The PDK used here is ASAP7 with modified .lib files: the timing, capacitance and power values were changed, while the .lef, .gds and wire RC files are unchanged. All results below are for the modified .lib, and differ from what the original PDK gives.

--- src/rtl/instr_sequencer.sv ---
// Multi-cycle fetch/decode/execute/memory/writeback sequencer around the combinational decoder.
// Drives the shared memory port, gates the active-low write strobes and counts retired instructions.
module instr_sequencer #(
    parameter int CNT_W       = 16,
    parameter int MEM_TIMEOUT = 15
) (
    input  logic             clk,
    input  logic             rst,
    input  logic             run,
    input  logic [1:0]       operation,
    input  logic             decRegWr,
    input  logic             decMemWr,
    input  logic             decSelPC,
    input  logic             memAck,
    output logic             memReq,
    output logic             memAddrSel,
    output logic             memWr,
    output logic             irWr,
    output logic             pcWr,
    output logic             pcSrc,
    output logic             regWr,
    output logic             busy,
    output logic             fault,
    output logic [CNT_W-1:0] instrCount,
    output logic [2:0]       state
);

    typedef enum logic [2:0] {
        S_IDLE   = 3'd0,
        S_FETCH  = 3'd1,
        S_DECODE = 3'd2,
        S_EXEC   = 3'd3,
        S_MEM    = 3'd4,
        S_WB     = 3'd5,
        S_FAULT  = 3'd7
    } state_t;

    localparam int WAIT_W = $clog2(MEM_TIMEOUT + 1);
    localparam logic [WAIT_W-1:0] WAIT_LAST = WAIT_W'(MEM_TIMEOUT - 1);

    state_t             state_r;
    state_t             nxt_s;
    logic [WAIT_W-1:0]  wait_cnt_r;
    logic [CNT_W-1:0]   count_r;
    logic               timeout_s;
    logic               memreq_r;
    logic               memaddrsel_r;
    logic               memwr_r;
    logic               pcwr_r;
    logic               pcsrc_r;
    logic               regwr_r;
    logic               busy_r;
    logic               fault_r;

    assign timeout_s = (wait_cnt_r == WAIT_LAST);

    // Next-state selection; an ack on the last tolerated cycle wins over the timeout.
    always_comb begin
        nxt_s = state_r;
        case (state_r)
            S_IDLE: begin
                if (run) begin
                    nxt_s = S_FETCH;
                end else begin
                    nxt_s = S_IDLE;
                end
            end
            S_FETCH: begin
                if (memAck) begin
                    nxt_s = S_DECODE;
                end else if (timeout_s) begin
                    nxt_s = S_FAULT;
                end else begin
                    nxt_s = S_FETCH;
                end
            end
            S_DECODE: nxt_s = S_EXEC;
            S_EXEC: begin
                if (operation == 2'b01) begin
                    nxt_s = S_MEM;
                end else begin
                    nxt_s = S_WB;
                end
            end
            S_MEM: begin
                if (memAck) begin
                    nxt_s = S_WB;
                end else if (timeout_s) begin
                    nxt_s = S_FAULT;
                end else begin
                    nxt_s = S_MEM;
                end
            end
            S_WB: begin
                if (run) begin
                    nxt_s = S_FETCH;
                end else begin
                    nxt_s = S_IDLE;
                end
            end
            S_FAULT: nxt_s = S_FAULT;
            default: nxt_s = S_FAULT;
        endcase
    end

    // State, wait counter, retire counter and Moore outputs decoded from the upcoming state.
    always_ff @(posedge clk or negedge rst) begin
        if (!rst) begin
            state_r      <= S_IDLE;
            wait_cnt_r   <= '0;
            count_r      <= '0;
            memreq_r     <= 1'b0;
            memaddrsel_r <= 1'b0;
            memwr_r      <= 1'b1;
            pcwr_r       <= 1'b0;
            pcsrc_r      <= 1'b0;
            regwr_r      <= 1'b1;
            busy_r       <= 1'b0;
            fault_r      <= 1'b0;
        end else begin
            state_r <= nxt_s;

            if (((nxt_s == S_FETCH) || (nxt_s == S_MEM)) && (nxt_s != state_r)) begin
                wait_cnt_r <= '0;
            end else if (((state_r == S_FETCH) || (state_r == S_MEM)) && (nxt_s == state_r)) begin
                wait_cnt_r <= wait_cnt_r + WAIT_W'(1);
            end else begin
                wait_cnt_r <= wait_cnt_r;
            end

            if (state_r == S_WB) begin
                count_r <= count_r + CNT_W'(1);
            end else begin
                count_r <= count_r;
            end

            memreq_r     <= (nxt_s == S_FETCH) || (nxt_s == S_MEM);
            memaddrsel_r <= (nxt_s == S_MEM);
            pcwr_r       <= (nxt_s == S_WB);
            busy_r       <= (nxt_s != S_IDLE) && (nxt_s != S_FAULT);
            fault_r      <= (nxt_s == S_FAULT);

            // The store strobe is captured on MEM entry and held until the ack.
            if (nxt_s == S_MEM) begin
                memwr_r <= (state_r == S_MEM) ? memwr_r : decMemWr;
            end else begin
                memwr_r <= 1'b1;
            end

            if (nxt_s == S_WB) begin
                regwr_r <= (operation == 2'b11) ? 1'b1 : decRegWr;
                pcsrc_r <= (operation == 2'b10) && decSelPC;
            end else begin
                regwr_r <= 1'b1;
                pcsrc_r <= 1'b0;
            end
        end
    end

    assign irWr       = (state_r == S_FETCH) && memAck;
    assign memReq     = memreq_r;
    assign memAddrSel = memaddrsel_r;
    assign memWr      = memwr_r;
    assign pcWr       = pcwr_r;
    assign pcSrc      = pcsrc_r;
    assign regWr      = regwr_r;
    assign busy       = busy_r;
    assign fault      = fault_r;
    assign instrCount = count_r;
    assign state      = state_r;

endmodule

--- config.mk ---
export PLATFORM = asap7
export DESIGN_NAME = instr_sequencer
export DESIGN_NICKNAME = d
export VERILOG_FILES = /design/src/rtl/instr_sequencer.sv
export SDC_FILE = /design/constraint.sdc
export NUM_CORES = 1
export LEC_CHECK = 0
export BUFFER_PORTS_ARGS = -buffer_cell BUFx2_ASAP7_75t_R
export CAP_MARGIN = 40
export CORE_MARGIN = 2
export CORE_UTILIZATION = 30
export CORNER = TC
export CTS_BUF_LIST = BUFx4_ASAP7_75t_R
export CTS_CLUSTER_SIZE = 16
export DETAILED_ROUTE_END_ITERATION = 10
export GPL_TIMING_DRIVEN = 1
export PLACE_DENSITY_LB_ADDON = 0.3
export SLEW_MARGIN = 20
export SYNTH_ARGS = -nofsm -noshare
export SYNTH_HDL_FRONTEND = slang
export SYNTH_SLANG_ARGS = --single-unit
export TC_NLDM_LIB_FILES = /design/modified/asap7sc7p5t_AO_RVT_TT_nldm_211120.lib /design/modified/asap7sc7p5t_INVBUF_RVT_TT_nldm_220122.lib /design/modified/asap7sc7p5t_OA_RVT_TT_nldm_211120.lib /design/modified/asap7sc7p5t_SIMPLE_RVT_TT_nldm_211120.lib /design/modified/asap7sc7p5t_SEQ_RVT_TT_nldm_220123.lib
--- constraint.sdc ---
# times in ps, capacitances in fF
create_clock -name clk -period 220 [get_ports clk]
set_clock_uncertainty 20 [all_clocks]
set_input_delay 44 -clock clk [delete_from_list [all_inputs] [get_ports clk]]
set_output_delay 44 -clock clk [all_outputs]
set_load 2 [all_outputs]
--- asap7_excerpts/config.mk ---
# Some lines of asap7/config.mk
# The design's config.mk overrides what is set with ?=.
export DONT_USE_CELLS          = *x1p*_ASAP7* *xp*_ASAP7*
export DONT_USE_CELLS          += SDF* ICG*
export PLACE_DENSITY ?= 0.60
export MIN_ROUTING_LAYER       ?= M2
export MIN_CLK_ROUTING_LAYER   ?= M4
export MAX_ROUTING_LAYER       ?= M7
--- asap7_excerpts/tech.lef ---
# Some lines of asap7/lef/asap7_tech_1x_201209.lef
LAYER M2
  TYPE ROUTING ;
  DIRECTION HORIZONTAL ;
  WIDTH 0.018 ;
  PITCH 0.045 0.036 ;
END M2
LAYER M3
  TYPE ROUTING ;
  DIRECTION VERTICAL ;
  PITCH 0.036 ;
  WIDTH 0.018 ;
END M3
LAYER M4
  TYPE ROUTING ;
  DIRECTION HORIZONTAL ;
  PITCH 0.048 ;
  WIDTH 0.024 ;
END M4
LAYER M5
  TYPE ROUTING ;
  DIRECTION VERTICAL ;
  PITCH 0.048 ;
  WIDTH 0.024 ;
END M5
LAYER M6
  TYPE ROUTING ;
  DIRECTION HORIZONTAL ;
  PITCH 0.064 ;
  WIDTH 0.032 ;
END M6
LAYER M7
  TYPE ROUTING ;
  DIRECTION VERTICAL ;
  PITCH 0.064 ;
  WIDTH 0.032 ;
  TYPE ROUTING ;
  DIRECTION VERTICAL ;
END M7
# Some lines of asap7/lef/asap7sc7p5t_28_R_1x_220121a.lef
SITE asap7sc7p5t
  CLASS CORE ;
  SIZE 0.054 BY 0.270 ;
END asap7sc7p5t
--- asap7_excerpts/setRC.tcl ---
# Some lines of asap7/setRC.tcl
# kohm/um and fF/um, for estimates until the routed wires are extracted.
set_layer_rc -layer M2 -resistance 4.62311E-02 -capacitance 1.84542E-01
set_layer_rc -layer M3 -resistance 3.63251E-02 -capacitance 1.53955E-01
set_layer_rc -layer M4 -resistance 2.03083E-02 -capacitance 1.89434E-01
set_layer_rc -layer M5 -resistance 1.93005E-02 -capacitance 1.71593E-01
set_layer_rc -layer M6 -resistance 1.18619E-02 -capacitance 1.76146E-01
set_layer_rc -layer M7 -resistance 1.25311E-02 -capacitance 1.47030E-01
set_wire_rc -signal -resistance 3.23151E-02 -capacitance 1.73323E-01
set_wire_rc -clock -resistance 5.13971E-02 -capacitance 1.44549E-01
--- asap7_excerpts/modified/cells.lib ---
/* modified .lib: these are not the original PDK's values */
/* Excerpt of the modified library that the flow read. Cells: for some kinds of gate, the type with
   the most total area after synthesis (run 1). Some cells of the worst setup path after synthesis
   (run 1) are included. Delay tables are given for some arcs of that path, cut to the rows and
   columns near its slews and loads. Of an arc's conditions, only those that set its delay on the
   path are kept. The other tables are samples, cut to their first index points. Units and nominal
   conditions, the same in each file, are given once. Other cells, attributes and tables are
   omitted. */
/* /design/modified/asap7sc7p5t_AO_RVT_TT_nldm_211120.lib (modified) */
library (asap7sc7p5t_AO_RVT_TT_nldm_211120) {
  delay_model : table_lookup;
  capacitive_load_unit (1,ff);
  leakage_power_unit : "1pW";
  time_unit : "1ps";
  voltage_unit : "1V";
  input_threshold_pct_fall : 50;
  input_threshold_pct_rise : 50;
  nom_voltage : 0.7;
  output_threshold_pct_fall : 50;
  output_threshold_pct_rise : 50;
  slew_lower_threshold_pct_fall : 10;
  slew_lower_threshold_pct_rise : 10;
  slew_upper_threshold_pct_fall : 90;
  slew_upper_threshold_pct_rise : 90;
  lu_table_template (delay_template_7x7_x1) {
    variable_1 : input_net_transition;
    variable_2 : total_output_net_capacitance;
  }
  cell (AO31x2_ASAP7_75t_R) {
    area : 0.23328;
    leakage_power () {
      value : 368.555;
    }
    pin (Y) {
      direction : output;
      function : "(A1 * A2 * A3) + (B)";
      timing () {
        related_pin : "A1";
        timing_sense : positive_unate;
        timing_type : combinational;
        cell_rise (delay_template_7x7_x1) {
          index_1 ("5, 10");
          index_2 ("1.44, 2.88, 5.76");
          values ( \
            "10.6993, 12.6084, 15.9161", \
            "11.3996, 13.3048, 16.6124" \
          );
        }
      }
    }
    pin (A1) {
      direction : input;
      capacitance : 1.05218;
    }
    pin (A2) {
      direction : input;
      capacitance : 0.979393;
    }
    pin (A3) {
      direction : input;
      capacitance : 0.969618;
    }
    pin (B) {
      direction : input;
      capacitance : 0.866186;
    }
  }
}
/* /design/modified/asap7sc7p5t_INVBUF_RVT_TT_nldm_220122.lib (modified) */
library (asap7sc7p5t_INVBUF_RVT_TT_nldm_211120) {
  lu_table_template (delay_template_7x7_x1) {
    variable_1 : input_net_transition;
    variable_2 : total_output_net_capacitance;
  }
  power_lut_template (power_template_7x7_x1) {
    variable_1 : input_transition_time;
    variable_2 : total_output_net_capacitance;
  }
  cell (BUFx3_ASAP7_75t_R) {
    area : 0.08748;
    leakage_power () {
      value : 343.788;
    }
    pin (Y) {
      direction : output;
      function : "A";
      timing () {
        related_pin : "A";
        timing_sense : positive_unate;
        timing_type : combinational;
        cell_fall (delay_template_7x7_x1) {
          index_1 ("5, 10, 20");
          index_2 ("1.44, 2.88, 5.76, 11.52");
          values ( \
            "15.4747, 17.546, 21.0416, 27.2261", \
            "17.0496, 19.1268, 22.6209, 28.8265", \
            "20.4809, 22.5399, 26.0147, 32.0628" \
          );
        }
      }
    }
    pin (A) {
      direction : input;
      capacitance : 0.761804;
    }
  }
  cell (INVx1_ASAP7_75t_R) {
    area : 0.04374;
    leakage_power () {
      value : 51.1588;
    }
    pin (Y) {
      direction : output;
      function : "!A";
      timing () {
        related_pin : "A";
        timing_sense : negative_unate;
        timing_type : combinational;
        cell_rise (delay_template_7x7_x1) {
          index_1 ("5, 10");
          index_2 ("0.72, 1.44");
          values ( \
            "5.94015, 8.46348", \
            "7.48145, 9.98967" \
          );
        }
      }
      internal_power () {
        related_pin : "A";
        rise_power (power_template_7x7_x1) {
          index_1 ("5, 10, 20");
          index_2 ("0.72, 1.44, 2.88");
          values ( \
            "0.109418, 0.112281, 0.114215", \
            "0.104613, 0.107314, 0.108141", \
            "0.102928, 0.104636, 0.10803" \
          );
        }
      }
    }
    pin (A) {
      direction : input;
      capacitance : 0.799707;
    }
  }
}
/* /design/modified/asap7sc7p5t_OA_RVT_TT_nldm_211120.lib (modified) */
library (asap7sc7p5t_OA_RVT_TT_nldm_211120) {
  lu_table_template (delay_template_7x7_x1) {
    variable_1 : input_net_transition;
    variable_2 : total_output_net_capacitance;
  }
  cell (OAI21x1_ASAP7_75t_R) {
    area : 0.11664;
    leakage_power () {
      value : 205.925;
    }
    pin (Y) {
      direction : output;
      function : "(!A1 * !A2) + (!B)";
      timing () {
        related_pin : "A1";
        timing_sense : negative_unate;
        timing_type : combinational;
        cell_rise (delay_template_7x7_x1) {
          index_1 ("5, 10, 20");
          index_2 ("0.72, 1.44, 2.88");
          values ( \
            "6.61222, 8.4361, 12.0558", \
            "7.5831, 9.42528, 13.0678", \
            "9.59693, 11.5347, 15.19" \
          );
        }
      }
    }
    pin (A1) {
      direction : input;
      capacitance : 1.0679;
    }
    pin (A2) {
      direction : input;
      capacitance : 0.914397;
    }
    pin (B) {
      direction : input;
      capacitance : 1.20066;
    }
  }
}
/* /design/modified/asap7sc7p5t_SIMPLE_RVT_TT_nldm_211120.lib (modified) */
library (asap7sc7p5t_SIMPLE_RVT_TT_nldm_211120) {
  lu_table_template (delay_template_7x7_x1) {
    variable_1 : input_net_transition;
    variable_2 : total_output_net_capacitance;
  }
  power_lut_template (power_template_7x7_x1) {
    variable_1 : input_transition_time;
    variable_2 : total_output_net_capacitance;
  }
  cell (AND2x2_ASAP7_75t_R) {
    area : 0.08748;
    leakage_power () {
      value : 209.7;
    }
    pin (Y) {
      direction : output;
      function : "(A * B)";
      timing () {
        related_pin : "A";
        timing_sense : positive_unate;
        timing_type : combinational;
        cell_rise (delay_template_7x7_x1) {
          index_1 ("5, 10, 20");
          index_2 ("1.44, 2.88");
          values ( \
            "16.6784, 19.7538", \
            "17.718, 20.7842", \
            "19.6994, 22.7604" \
          );
        }
      }
    }
    pin (A) {
      direction : input;
      capacitance : 0.497826;
    }
    pin (B) {
      direction : input;
      capacitance : 0.542112;
    }
  }
  cell (NAND2x1_ASAP7_75t_R) {
    area : 0.08748;
    leakage_power () {
      value : 193.419;
    }
    pin (Y) {
      direction : output;
      function : "(!A) + (!B)";
      timing () {
        related_pin : "A";
        timing_sense : negative_unate;
        timing_type : combinational;
        cell_rise (delay_template_7x7_x1) {
          index_1 ("5, 10, 20");
          index_2 ("0.72, 1.44, 2.88");
          values ( \
            "5.81118, 7.47113, 10.7088", \
            "6.7718, 8.48624, 11.7131", \
            "8.82039, 10.5025, 13.7693" \
          );
        }
      }
    }
    pin (A) {
      direction : input;
      capacitance : 0.990183;
    }
    pin (B) {
      direction : input;
      capacitance : 0.990331;
    }
  }
  cell (NOR2x1_ASAP7_75t_R) {
    area : 0.08748;
    leakage_power () {
      value : 107.502;
    }
    pin (Y) {
      direction : output;
      function : "(!A * !B)";
      timing () {
        related_pin : "B";
        timing_sense : negative_unate;
        timing_type : combinational;
        cell_rise (delay_template_7x7_x1) {
          index_1 ("5, 10, 20");
          index_2 ("1.44, 2.88");
          values ( \
            "8.37218, 12.6508", \
            "9.54705, 13.7793", \
            "11.8689, 16.2172" \
          );
        }
      }
    }
    pin (A) {
      direction : input;
      capacitance : 1.16158;
    }
    pin (B) {
      direction : input;
      capacitance : 1.17993;
    }
  }
  cell (OR3x1_ASAP7_75t_R) {
    area : 0.08748;
    leakage_power () {
      value : 163.986;
    }
    pin (Y) {
      direction : output;
      function : "(A) + (B) + (C)";
    }
    pin (A) {
      direction : input;
      capacitance : 0.621084;
    }
    pin (B) {
      direction : input;
      capacitance : 0.580715;
    }
    pin (C) {
      direction : input;
      capacitance : 0.581015;
    }
  }
  cell (OR5x1_ASAP7_75t_R) {
    area : 0.11664;
    pin (Y) {
      direction : output;
      function : "(A) + (B) + (C) + (D) + (E)";
      timing () {
        related_pin : "E";
        timing_sense : positive_unate;
        timing_type : combinational;
        cell_fall (delay_template_7x7_x1) {
          index_1 ("5, 10, 20");
          index_2 ("0.72, 1.44, 2.88");
          values ( \
            "31.3455, 34.4902, 39.4886", \
            "32.1058, 35.2252, 40.2525", \
            "33.4062, 36.5292, 41.5524" \
          );
        }
      }
    }
    pin (A) {
      direction : input;
      capacitance : 0.542494;
    }
    pin (B) {
      direction : input;
      capacitance : 0.49315;
    }
    pin (C) {
      direction : input;
      capacitance : 0.491406;
    }
    pin (D) {
      direction : input;
      capacitance : 0.492068;
    }
    pin (E) {
      direction : input;
      capacitance : 0.531241;
    }
  }
  cell (TIEHIx1_ASAP7_75t_R) {
    area : 0.04374;
    leakage_power () {
      value : 1.28018;
    }
    pin (H) {
      direction : output;
      function : "1";
    }
  }
  cell (XNOR2x1_ASAP7_75t_R) {
    area : 0.17496;
    pin (Y) {
      direction : output;
      function : "(A * B) + (!A * !B)";
      timing () {
        related_pin : "B";
        timing_sense : positive_unate;
        timing_type : combinational;
        when : "A";
        cell_rise (delay_template_7x7_x1) {
          index_1 ("5, 10, 20, 40");
          index_2 ("0.72, 1.44");
          values ( \
            "12.5878, 13.9396", \
            "13.3322, 14.6829", \
            "14.8387, 16.1574", \
            "17.265, 18.6415" \
          );
        }
      }
    }
    pin (A) {
      direction : input;
      capacitance : 1.54995;
    }
    pin (B) {
      direction : input;
      capacitance : 1.54668;
    }
  }
  cell (XNOR2x2_ASAP7_75t_R) {
    area : 0.16038;
    leakage_power () {
      value : 260.191;
    }
    pin (Y) {
      direction : output;
      function : "(A * B) + (!A * !B)";
      internal_power () {
        related_pin : "B";
        when : "!A";
        rise_power (power_template_7x7_x1) {
          index_1 ("5, 10");
          index_2 ("1.44, 2.88, 5.76");
          values ( \
            "0.700258, 0.711466, 0.72248", \
            "0.694597, 0.70534, 0.715951" \
          );
        }
      }
    }
    pin (A) {
      direction : input;
      capacitance : 0.992108;
    }
    pin (B) {
      direction : input;
      capacitance : 0.959155;
    }
  }
}
/* /design/modified/asap7sc7p5t_SEQ_RVT_TT_nldm_220123.lib (modified) */
library (asap7sc7p5t_SEQ_RVT_TT_nldm_220123) {
  lu_table_template (delay_template_7x7) {
    variable_1 : input_net_transition;
    variable_2 : total_output_net_capacitance;
  }
  power_lut_template (passive_power_template_7x1) {
    variable_1 : input_transition_time;
  }
  cell (DFFASRHQNx1_ASAP7_75t_R) {
    area : 0.37908;
    leakage_power () {
      value : 386.664;
    }
    pin (QN) {
      direction : output;
      function : "IQN";
      timing () {
        related_pin : "CLK";
        timing_sense : non_unate;
        timing_type : rising_edge;
        cell_fall (delay_template_7x7) {
          index_1 ("5, 10");
          index_2 ("1.44, 2.88, 5.76");
          values ( \
            "33.1358, 38.3132, 45.9678", \
            "34.119, 39.2989, 46.9535" \
          );
        }
      }
    }
    pin (CLK) {
      direction : input;
      capacitance : 0.509189;
      internal_power () {
        when : "(!D * !RESETN * !SETN * !QN)";
        rise_power (passive_power_template_7x1) {
          index_1 ("5, 10");
          values ( \
            "0.333767, 0.330135" \
          );
        }
      }
    }
    pin (D) {
      direction : input;
      capacitance : 0.617847;
    }
    pin (RESETN) {
      direction : input;
      capacitance : 0.813769;
    }
    pin (SETN) {
      direction : input;
      capacitance : 1.1874;
    }
    ff (IQN,IQNN) {
      clear : "!SETN";
      clocked_on : "CLK";
      next_state : "!D";
      preset : "!RESETN";
    }
  }
}
The following results are with the modified .lib, not the original.
; ---- Word level (Yosys, flattened, before mapping)
; Cells that the tools add are included.
[classes]
n_addsub = 2
reduce_logical = 11
mux = 14
eq_ne = 17
[ops]
columns = operator, n
row1 = "16-bit by 1-bit adder with 16-bit output, second input constant", 1
row2 = "3-bit == test, second input constant", 5
row3 = 3-bit case mux with 5 select lines, 1
row4 = 4-bit two-way mux, 2
row5 = 1-bit two-way mux, 7
row6 = "3-bit by 1-bit == test with 1-bit output, second input constant", 2
row7 = "3-bit by 2-bit == test with 1-bit output, second input constant", 2
row8 = 3-bit two-way mux, 2
row9 = 1-bit logical AND, 5
row10 = "4-bit by 1-bit adder with 4-bit output, second input constant", 1
row11 = "2-bit == test, second input constant", 2
row12 = "4-bit == test, second input constant", 1
row13 = 2-bit two-way mux, 2
row14 = 3-bit == test, 1
row15 = 3-bit zero test, 1
row16 = 3-bit inequality test, 1
row17 = "3-bit inequality test, second input constant", 1
row18 = 3-bit nonzero test, 1
row19 = "2-bit by 1-bit == test with 1-bit output, second input constant", 1
row20 = 1-bit logical OR, 2
row21 = "2-bit inequality test, second input constant", 1
row22 = 2-bit nonzero test, 1
row23 = 2-bit OR reduction, 1
[totals]
register_bits = 31
elab_cells = 55
in_bits = 9

; ---- Longest topological paths before layout
; Gate-level depths: netlist (run 1).
[logic_depth]
word_depth = 8
mapped_depth = 9

; ---- Worst setup path before layout (run 1)
; No wires, ideal clock.
[synth_path]
path_type = register -> register
from = register count_r[0] (netlist: instrCount[0])
to = register count_r[15] (netlist: instrCount[15])
setup_ps = 11.1
slack_ps = -24.9
t_arrival_ps = 213.9
period_less_slack_ps = 244.9
path_stages_with_launch = 8
required_time_ps = 188.9
n_path_buf = 1
path_cell_list = DFFASRHQNx1 OR3x1 OR5x1 BUFx3 OR5x1 OR4x1 NOR2x1 XNOR2x1
[synth_via]
elab_chain_cells = 1
[synth_lines]
columns = element, line_no
row1 = from (decl), 44  ; logic [CNT_W-1:0] count_r;
row2 = from (signal assigned), 132  ; count_r <= count_r + CNT_W'(1);
row3 = from (signal assigned), 134  ; count_r <= count_r;
row4 = 16-bit by 1-bit adder with 16-bit output, 132
; No other way between the ends.
; A chain may end at the register's enable or synchronous reset.

; ---- Final worst setup path (run 1)
[layout_path]
from = register state_r[1] (netlist: state[1])
to = output port irWr
[layout_via]
elab_chain_cells = 2
[layout_lines]
columns = element, line_no
row1 = from (decl), 41  ; state_t state_r;
row2 = from (signal assigned), 121  ; state_r <= nxt_s;
row3 = 3-bit by 1-bit == test with 1-bit output, 160  ; assign irWr = (state_r == S_FETCH) && memAck;
row4 = 1-bit logical AND, 160
row5 = to (decl), 18  ; output logic irWr,
; No other way between the ends.

; ---- The excerpt's cells in the synthesized netlist (run 1)
[synth_cells_by_type]
columns = cell_type, n, total_area_um2
row1 = DFFASRHQNx1, 31, 11.751
row2 = XNOR2x2, 14, 2.245
row3 = INVx1, 34, 1.487
row4 = OR3x1, 10, 0.875
row5 = NAND2x1, 8, 0.700
row6 = OAI21x1, 5, 0.583
row7 = AND2x2, 6, 0.525
row8 = NOR2x1, 6, 0.525
row9 = AO31x2, 2, 0.467
row10 = OR5x1, 4, 0.467
row11 = BUFx3, 5, 0.437
row12 = XNOR2x1, 1, 0.175
row13 = TIEHIx1, 1, 0.044
row14 = other types (15), 34, 3.674
row15 = all cells, 161, 23.955

; ---- Worst setup path after synthesis (run 1), arc by arc
; No wires, ideal clock.
[synth_path_start]
path_type = register -> register
launch_clk_at_ps = 0.0
[synth_arcs]
columns = cell_type, pins, edges, in_slew_ps, load_cap_fF, cell_delay_ps
row1 = DFFASRHQNx1, CLK->QN, rise->fall, 0.0, 2.95, 37.5
row2 = OR3x1, C->Y, fall->fall, 22.0, 1.11, 23.1
row3 = OR5x1, E->Y, fall->fall, 10.1, 0.76, 32.3
row4 = BUFx3, A->Y, fall->fall, 11.4, 5.05, 22.2
row5 = OR5x1, D->Y, fall->fall, 14.8, 3.21, 41.4
row6 = OR4x1, D->Y, fall->fall, 23.2, 2.03, 32.3
row7 = NOR2x1, B->Y, fall->rise, 15.9, 1.54, 11.2
row8 = XNOR2x1, B->Y, rise->rise, 14.5, 0.62, 13.8
[synth_path_end]
t_arrival_ps = 213.9
required_time_ps = 188.9
slack_ps = -24.9

The following results are with the modified .lib, not the original.
==> results.toml, run 1 <==
[outcome]
outcome = "finished with violations"
violations = "negative setup slack"

[logic_synthesis]
postSynthAreaPerCell_um2 = 0.149
ys_async_sr_fraction_pct = 100
synth_xor_area_share_pct = 10.8
yosysWarnings = 1
ys_ff_latch = 31
synthAdderAreaFrac_pct = 0
yosysSeqAreaShare_pct = 49.1
ys_types = 28
syn-cell-area_um2 = 24.0
syn_inst = 161
synth-simple-area-share_pct = 18.4
synth_comb_area_leader = "simple AND/OR/NAND/NOR gates"
synth_compound_area_share_pct = 12.5
synth_flop_cell = "DFFASRHQNx1"

[drt]
drt_wl_total_um = 476
detail_route.iter0.violations = 24
drt_pass1_iterations = 2
drt-vias-per-instance = 5.19
via_count = 1651
antenna_left = 0
drc = 0
wl_per_cell_um = 1.50

[sta]
worst_pin_slew_ps = 56.1
fin_ws_ps = -8.43
min_period_over_period_pct = 104
fmax_ghz = 4.38
slew_headroom_pct = 82.5
rsz0062_at_grt = "yes"
setup_viol = 2
final_max_slew_viol_count = 0
holdWs_ps = 0.165
hold_viol_final = 0
min_period_ps = 228

[clock_tree]
cts_tree = "done"
clock_tree.root_cell = "BUFx4"
clk_pin_slew_ps = 19
cts_sinks = 31
clk_latency_ps = 51
h-tree-depth = 2
cts_max_path_buffers = 2
cts_buffers = 5

[power]
power_mw = 0.915
ir_drop_mv = 6.37
p_per_area_nw_per_um2 = 28000
leakagePower_nw = 35.0

[placed_design]
placed_area_um2 = 30.3
gp_congestion = 0.522
port_buffers = 36
dp_hpwl_um = 377
dp_worst_setup_slack_ps = 3.33

[floorplanning]
die_h_um = 12.9
die-area_um2 = 167
row_count = 32
ios = 37
initial_core_util_pct = 31.3
coreArea_um2 = 76.5
die_w_um = 12.9

[worst_setup_path]
cp_data_arrival_time_ps = 164
path_max_fanout = 2
critPathMostFrequentCell = "BUFx6f"
max_stage_delay_ps = 39
path_class = "reg -> out"
startpoint_type = "flop"
cp-end-kind = "primary output"
crit_chain = "BUFx6f -> AND3x4 -> AND2x4 -> BUFx6f"
slowest_stage = "DFFASRHQNx1"
crit_required_ps = 156

[global_route]
grt_usage_pct = 3.58
grt_pass1_vias = 1562
grt_overflow = 0
grt_pass1_wl_um = 767
grt_max_degree = 13

[finish]
final_nets = 262
diodes = 0
final_cell_mix = "40 x BUFx2, 33 x INVx1, 31 x DFFASRHQNx1, 31 x TIEHIx1, 17 x BUFx3"
regArea_um2 = 11.8
final_common_cell = "BUFx2"
layout-drive-gt1-share_pct = 42.9
fillers = 405
syn_to_final_growth_pct = 36.3
fin_area_um2 = 32.7
multi_input_area_um2 = 10.2
largest_reg_flops = 16

[hold_path]
min_path_type = "in -> async"

[run]
cap_viol_max_count = 0
[Yosys cell counts (2+ instances only)]
cell / instances / share of area (%)
AND2x2: 6 / 2.2
AND3x1: 6 / 2.2
AND4x1: 2 / 0.85
AO21x1: 3 / 1.1
AO31x2: 2 / 1.9
AOI21x1: 2 / 0.97
BUFx2: 2 / 0.61
BUFx3: 5 / 1.8
DFFASRHQNx1: 31 / 49
INVx1: 34 / 6.2
INVx2: 2 / 0.49
NAND2x1: 8 / 2.9
NOR2x1: 6 / 2.2
OA211x2: 2 / 0.97
OA21x2: 4 / 1.7
OAI21x1: 5 / 2.4
OR2x2: 2 / 0.73
OR3x1: 10 / 3.7
OR4x1: 4 / 1.7
OR5x1: 4 / 1.9
XNOR2x2: 14 / 9.4
[metrics by stage]
stage	setup TNS [ps]	util, %	instances
after global routing	-39.1	42.7	318
after CTS	-16.0	42.5	317
after global placement	0	39.6	297
after detailed placement	0	39.6	297
final	-15.0	42.7	318
after floorplan	-40.0	-	191
[what timing repair did]
action,in CTS,in global routing
setup endpoints to repair,1,6
endpoints found under the hold margin,11,0
pin swaps,2,0
setup buffers,6,1
gates resized for setup,11,3
hold buffers,6,0
[critical path: cells and delay by family (launching register included)]
kind	cells	cell delay, ps
DFF	1	39
and+or+nand+nor	2	39
buffers and inverters	2	34
[kinds of logic after synthesis]
kind of cell,after synthesis
and+or+nand+nor,48
buffers and inverters,43
DFF,31
AOI/OAI and AO/OA,22
xor gates and xnor gates,16
other,1
[where the power goes]
| group | internal, mW | switching [mW] |
|---|---|---|
| clock network | 0.0964 | 0.0618 |
| registers | 0.228 | 0.0266 |
| logic | 0.300 | 0.202 |
[metal layers]
layer  wire length (um)  vias up  part of all wire (%)  track usage [%]
M1                    -      660                     -                -
M2                  189      886                    40             8.13
M3                  210       81                    44             6.27
M4                   55       24                    12             2.08
M5                   20        0                   4.2             1.18
M6                    0        0                     0                0
M7                    0        -                     0                0
[final timing paths]
path	start	to	slack (ps)	cells past startpoint
max reg2reg	state[1]	instrCount[15]	-7	7
max	state[1]	irWr	-8	4
min	rst	pcSrc	0.2	2
max in group asynchronous	rst	instrCount[4]	128	3
min in group clk	decSelPC	pcSrc	6	3
min reg2reg	instrCount[15]	instrCount[15]	15	1
[cell type report]
cell class	count	share of cell area, %
Clock inverter	1	0.179
Timing Repair Buffer	62	15.7
Clock buffer	7	2.19
Sequential cell	31	36.0
Tie cell	31	4.15
Multi-Input combinational cell	86	31.1
Tap cell	64	5.71
Inverter	36	4.96
(Power assumes the default switching activity.)
==> run 2: changes to the inputs <==
==> constraint.sdc (replaced) <==
# times in ps, capacitances in fF
create_clock -name clk -period 250 [get_ports clk]
set_clock_uncertainty 20 [all_clocks]
set_input_delay 50 -clock clk [delete_from_list [all_inputs] [get_ports clk]]
set_output_delay 50 -clock clk [all_outputs]
set_load 2 [all_outputs]
The following results are with the modified .lib, not the original.
==> results.toml, run 2 (same netlist as run 1, synthesis figures left out) <==
[drt]
detail_route.iter0.violations = 29
drt_wl_total_um = 441
wl_per_cell_um = 1.47
via_count = 1576
antenna_left = 0
drt_pass1_iterations = 2
drt-vias-per-instance = 5.24
drc = 0

[worst_setup_path]
cp-end-kind = "primary output"
startpoint_type = "flop"
startpoint = "state[2]"
path_class = "reg -> out"
rrSetupSlack_ps = 10
cp_data_arrival_time_ps = 176
crit_required_ps = 180
path_max_fanout = 7
r2r_start = "state[2]"

[clock_tree]
clk_latency_ps = 52
clock_tree.root_cell = "BUFx4"
cts-resized-gates = 0
cts_tree = "done"
h-tree-depth = 2
cts_buffers = 5
cts_sinks = 31
cts_max_path_buffers = 2
clk_pin_slew_ps = 20

[finish]
fin_area_um2 = 30.6
instances_no_fill = 301
final_nets = 245
layout-drive-gt1-share_pct = 37.1
syn_to_final_growth_pct = 27.7
largest_reg_flops = 16
fillers = 408
diodes = 0
final_cell_mix = "40 x BUFx2, 35 x INVx1, 31 x DFFASRHQNx1, 31 x TIEHIx1, 14 x XNOR2x2"
final_common_cell = "BUFx2"

[floorplanning]
ios = 37
die-area_um2 = 167
die_h_um = 12.9
die_w_um = 12.9
coreArea_um2 = 76.5
initial_core_util_pct = 31.3
row_count = 32

[sta]
fin_ws_ps = 3.86
tns_ps = 0
rsz0062_at_grt = "yes"
hold_viol_final = 0
min_period_ps = 246
fmax_ghz = 4.06
final_max_slew_viol_count = 0
worst_pin_slew_ps = 138
slew_headroom_pct = 56.8
holdWs_ps = 9.53
min_period_over_period_pct = 98.5
setup_viol = 0

[placed_design]
dp_worst_setup_slack_ps = 19.5
port_buffers = 36
placed_cells = 287
placed_area_um2 = 29.4
gp_congestion = 0.521
dp_hpwl_um = 354

[power]
leakagePower_nw = 29.7
p_per_area_nw_per_um2 = 22600
ir_drop_mv = 4.39

[global_route]
grt_overflow = 0
grt_max_degree = 32
grt_pass1_vias = 1504
grt_pass1_wl_um = 734
grt_usage_pct = 3.43

[run]
cap_viol_max_count = 0

[outcome]
outcome = "finished, final reports clean"

[hold_path]
min_from = "operation[0]"
min_path_type = "in -> reg"
## run 2: layer usage
metal | global-route usage (%) | vias up | routed length (um)
M6 | 0 | 0 | 0
M1 | - | 627 | -
M3 | 6.29 | 77 | 198
M2 | 7.58 | 849 | 175
M7 | 0 | - | 0
M5 | 0.980 | 0 | 19
M4 | 2.03 | 23 | 47
## run 2: report_power, final
group	internal, mW	leakage [nW]	switching [mW]	total (mW)
Combinational	0.188	22.1	0.158	0.345
Clock	0.0638	1.16	0.0562	0.120
Sequential	0.200	6.49	0.0265	0.227
## run 2: critical path: stages, from the launching register on
cell         delay (ps)
DFFASRHQNx1          36
BUFx3                24
AND3x1               27
AND2x2               19
BUFx2                18
## run 2: area by class of cell
class / instances / area [um^2] / share of cell area (%)
flip-flops and latches: 31 / 11.8 / 38.4
multi-input cells: 86 / 9.97 / 32.6
repair buffers: 45 / 3.35 / 11.0
well taps: 64 / 1.87 / 6.10
inverters: 36 / 1.60 / 5.24
tie cells: 31 / 1.36 / 4.43
clock buffers: 5 / 0.510 / 1.67
clock inverters: 3 / 0.175 / 0.572
## run 2: worst paths after layout
kind                                        to  cells after the start
worst max register to register           pcSrc                      8
max in group asynchronous                memWr                      1
worst max-delay path                      irWr                      4
worst min register to register  instrCount[15]                      1
min in group asynchronous       instrCount[14]                      1
worst min-delay path                     regWr                      4
## run 2: stage by stage
stage / utilization [%] / total power [mW]
floorplan: - / 0.500
global placement: 38.5 / 0.570
detailed placement: 38.5 / 0.568
CTS: 40.0 / 0.701
global route: 40.0 / 0.723
finish: 40.0 / 0.692
## run 2: what timing repair did
action                                 4_1_cts  5_1_grt
cloned                                       0        0
hold buffers                                 4        0
pin swaps                                    0        0
endpoints found under the hold margin        2        0
setup buffers                                3        0
setup endpoints to repair                    1        1
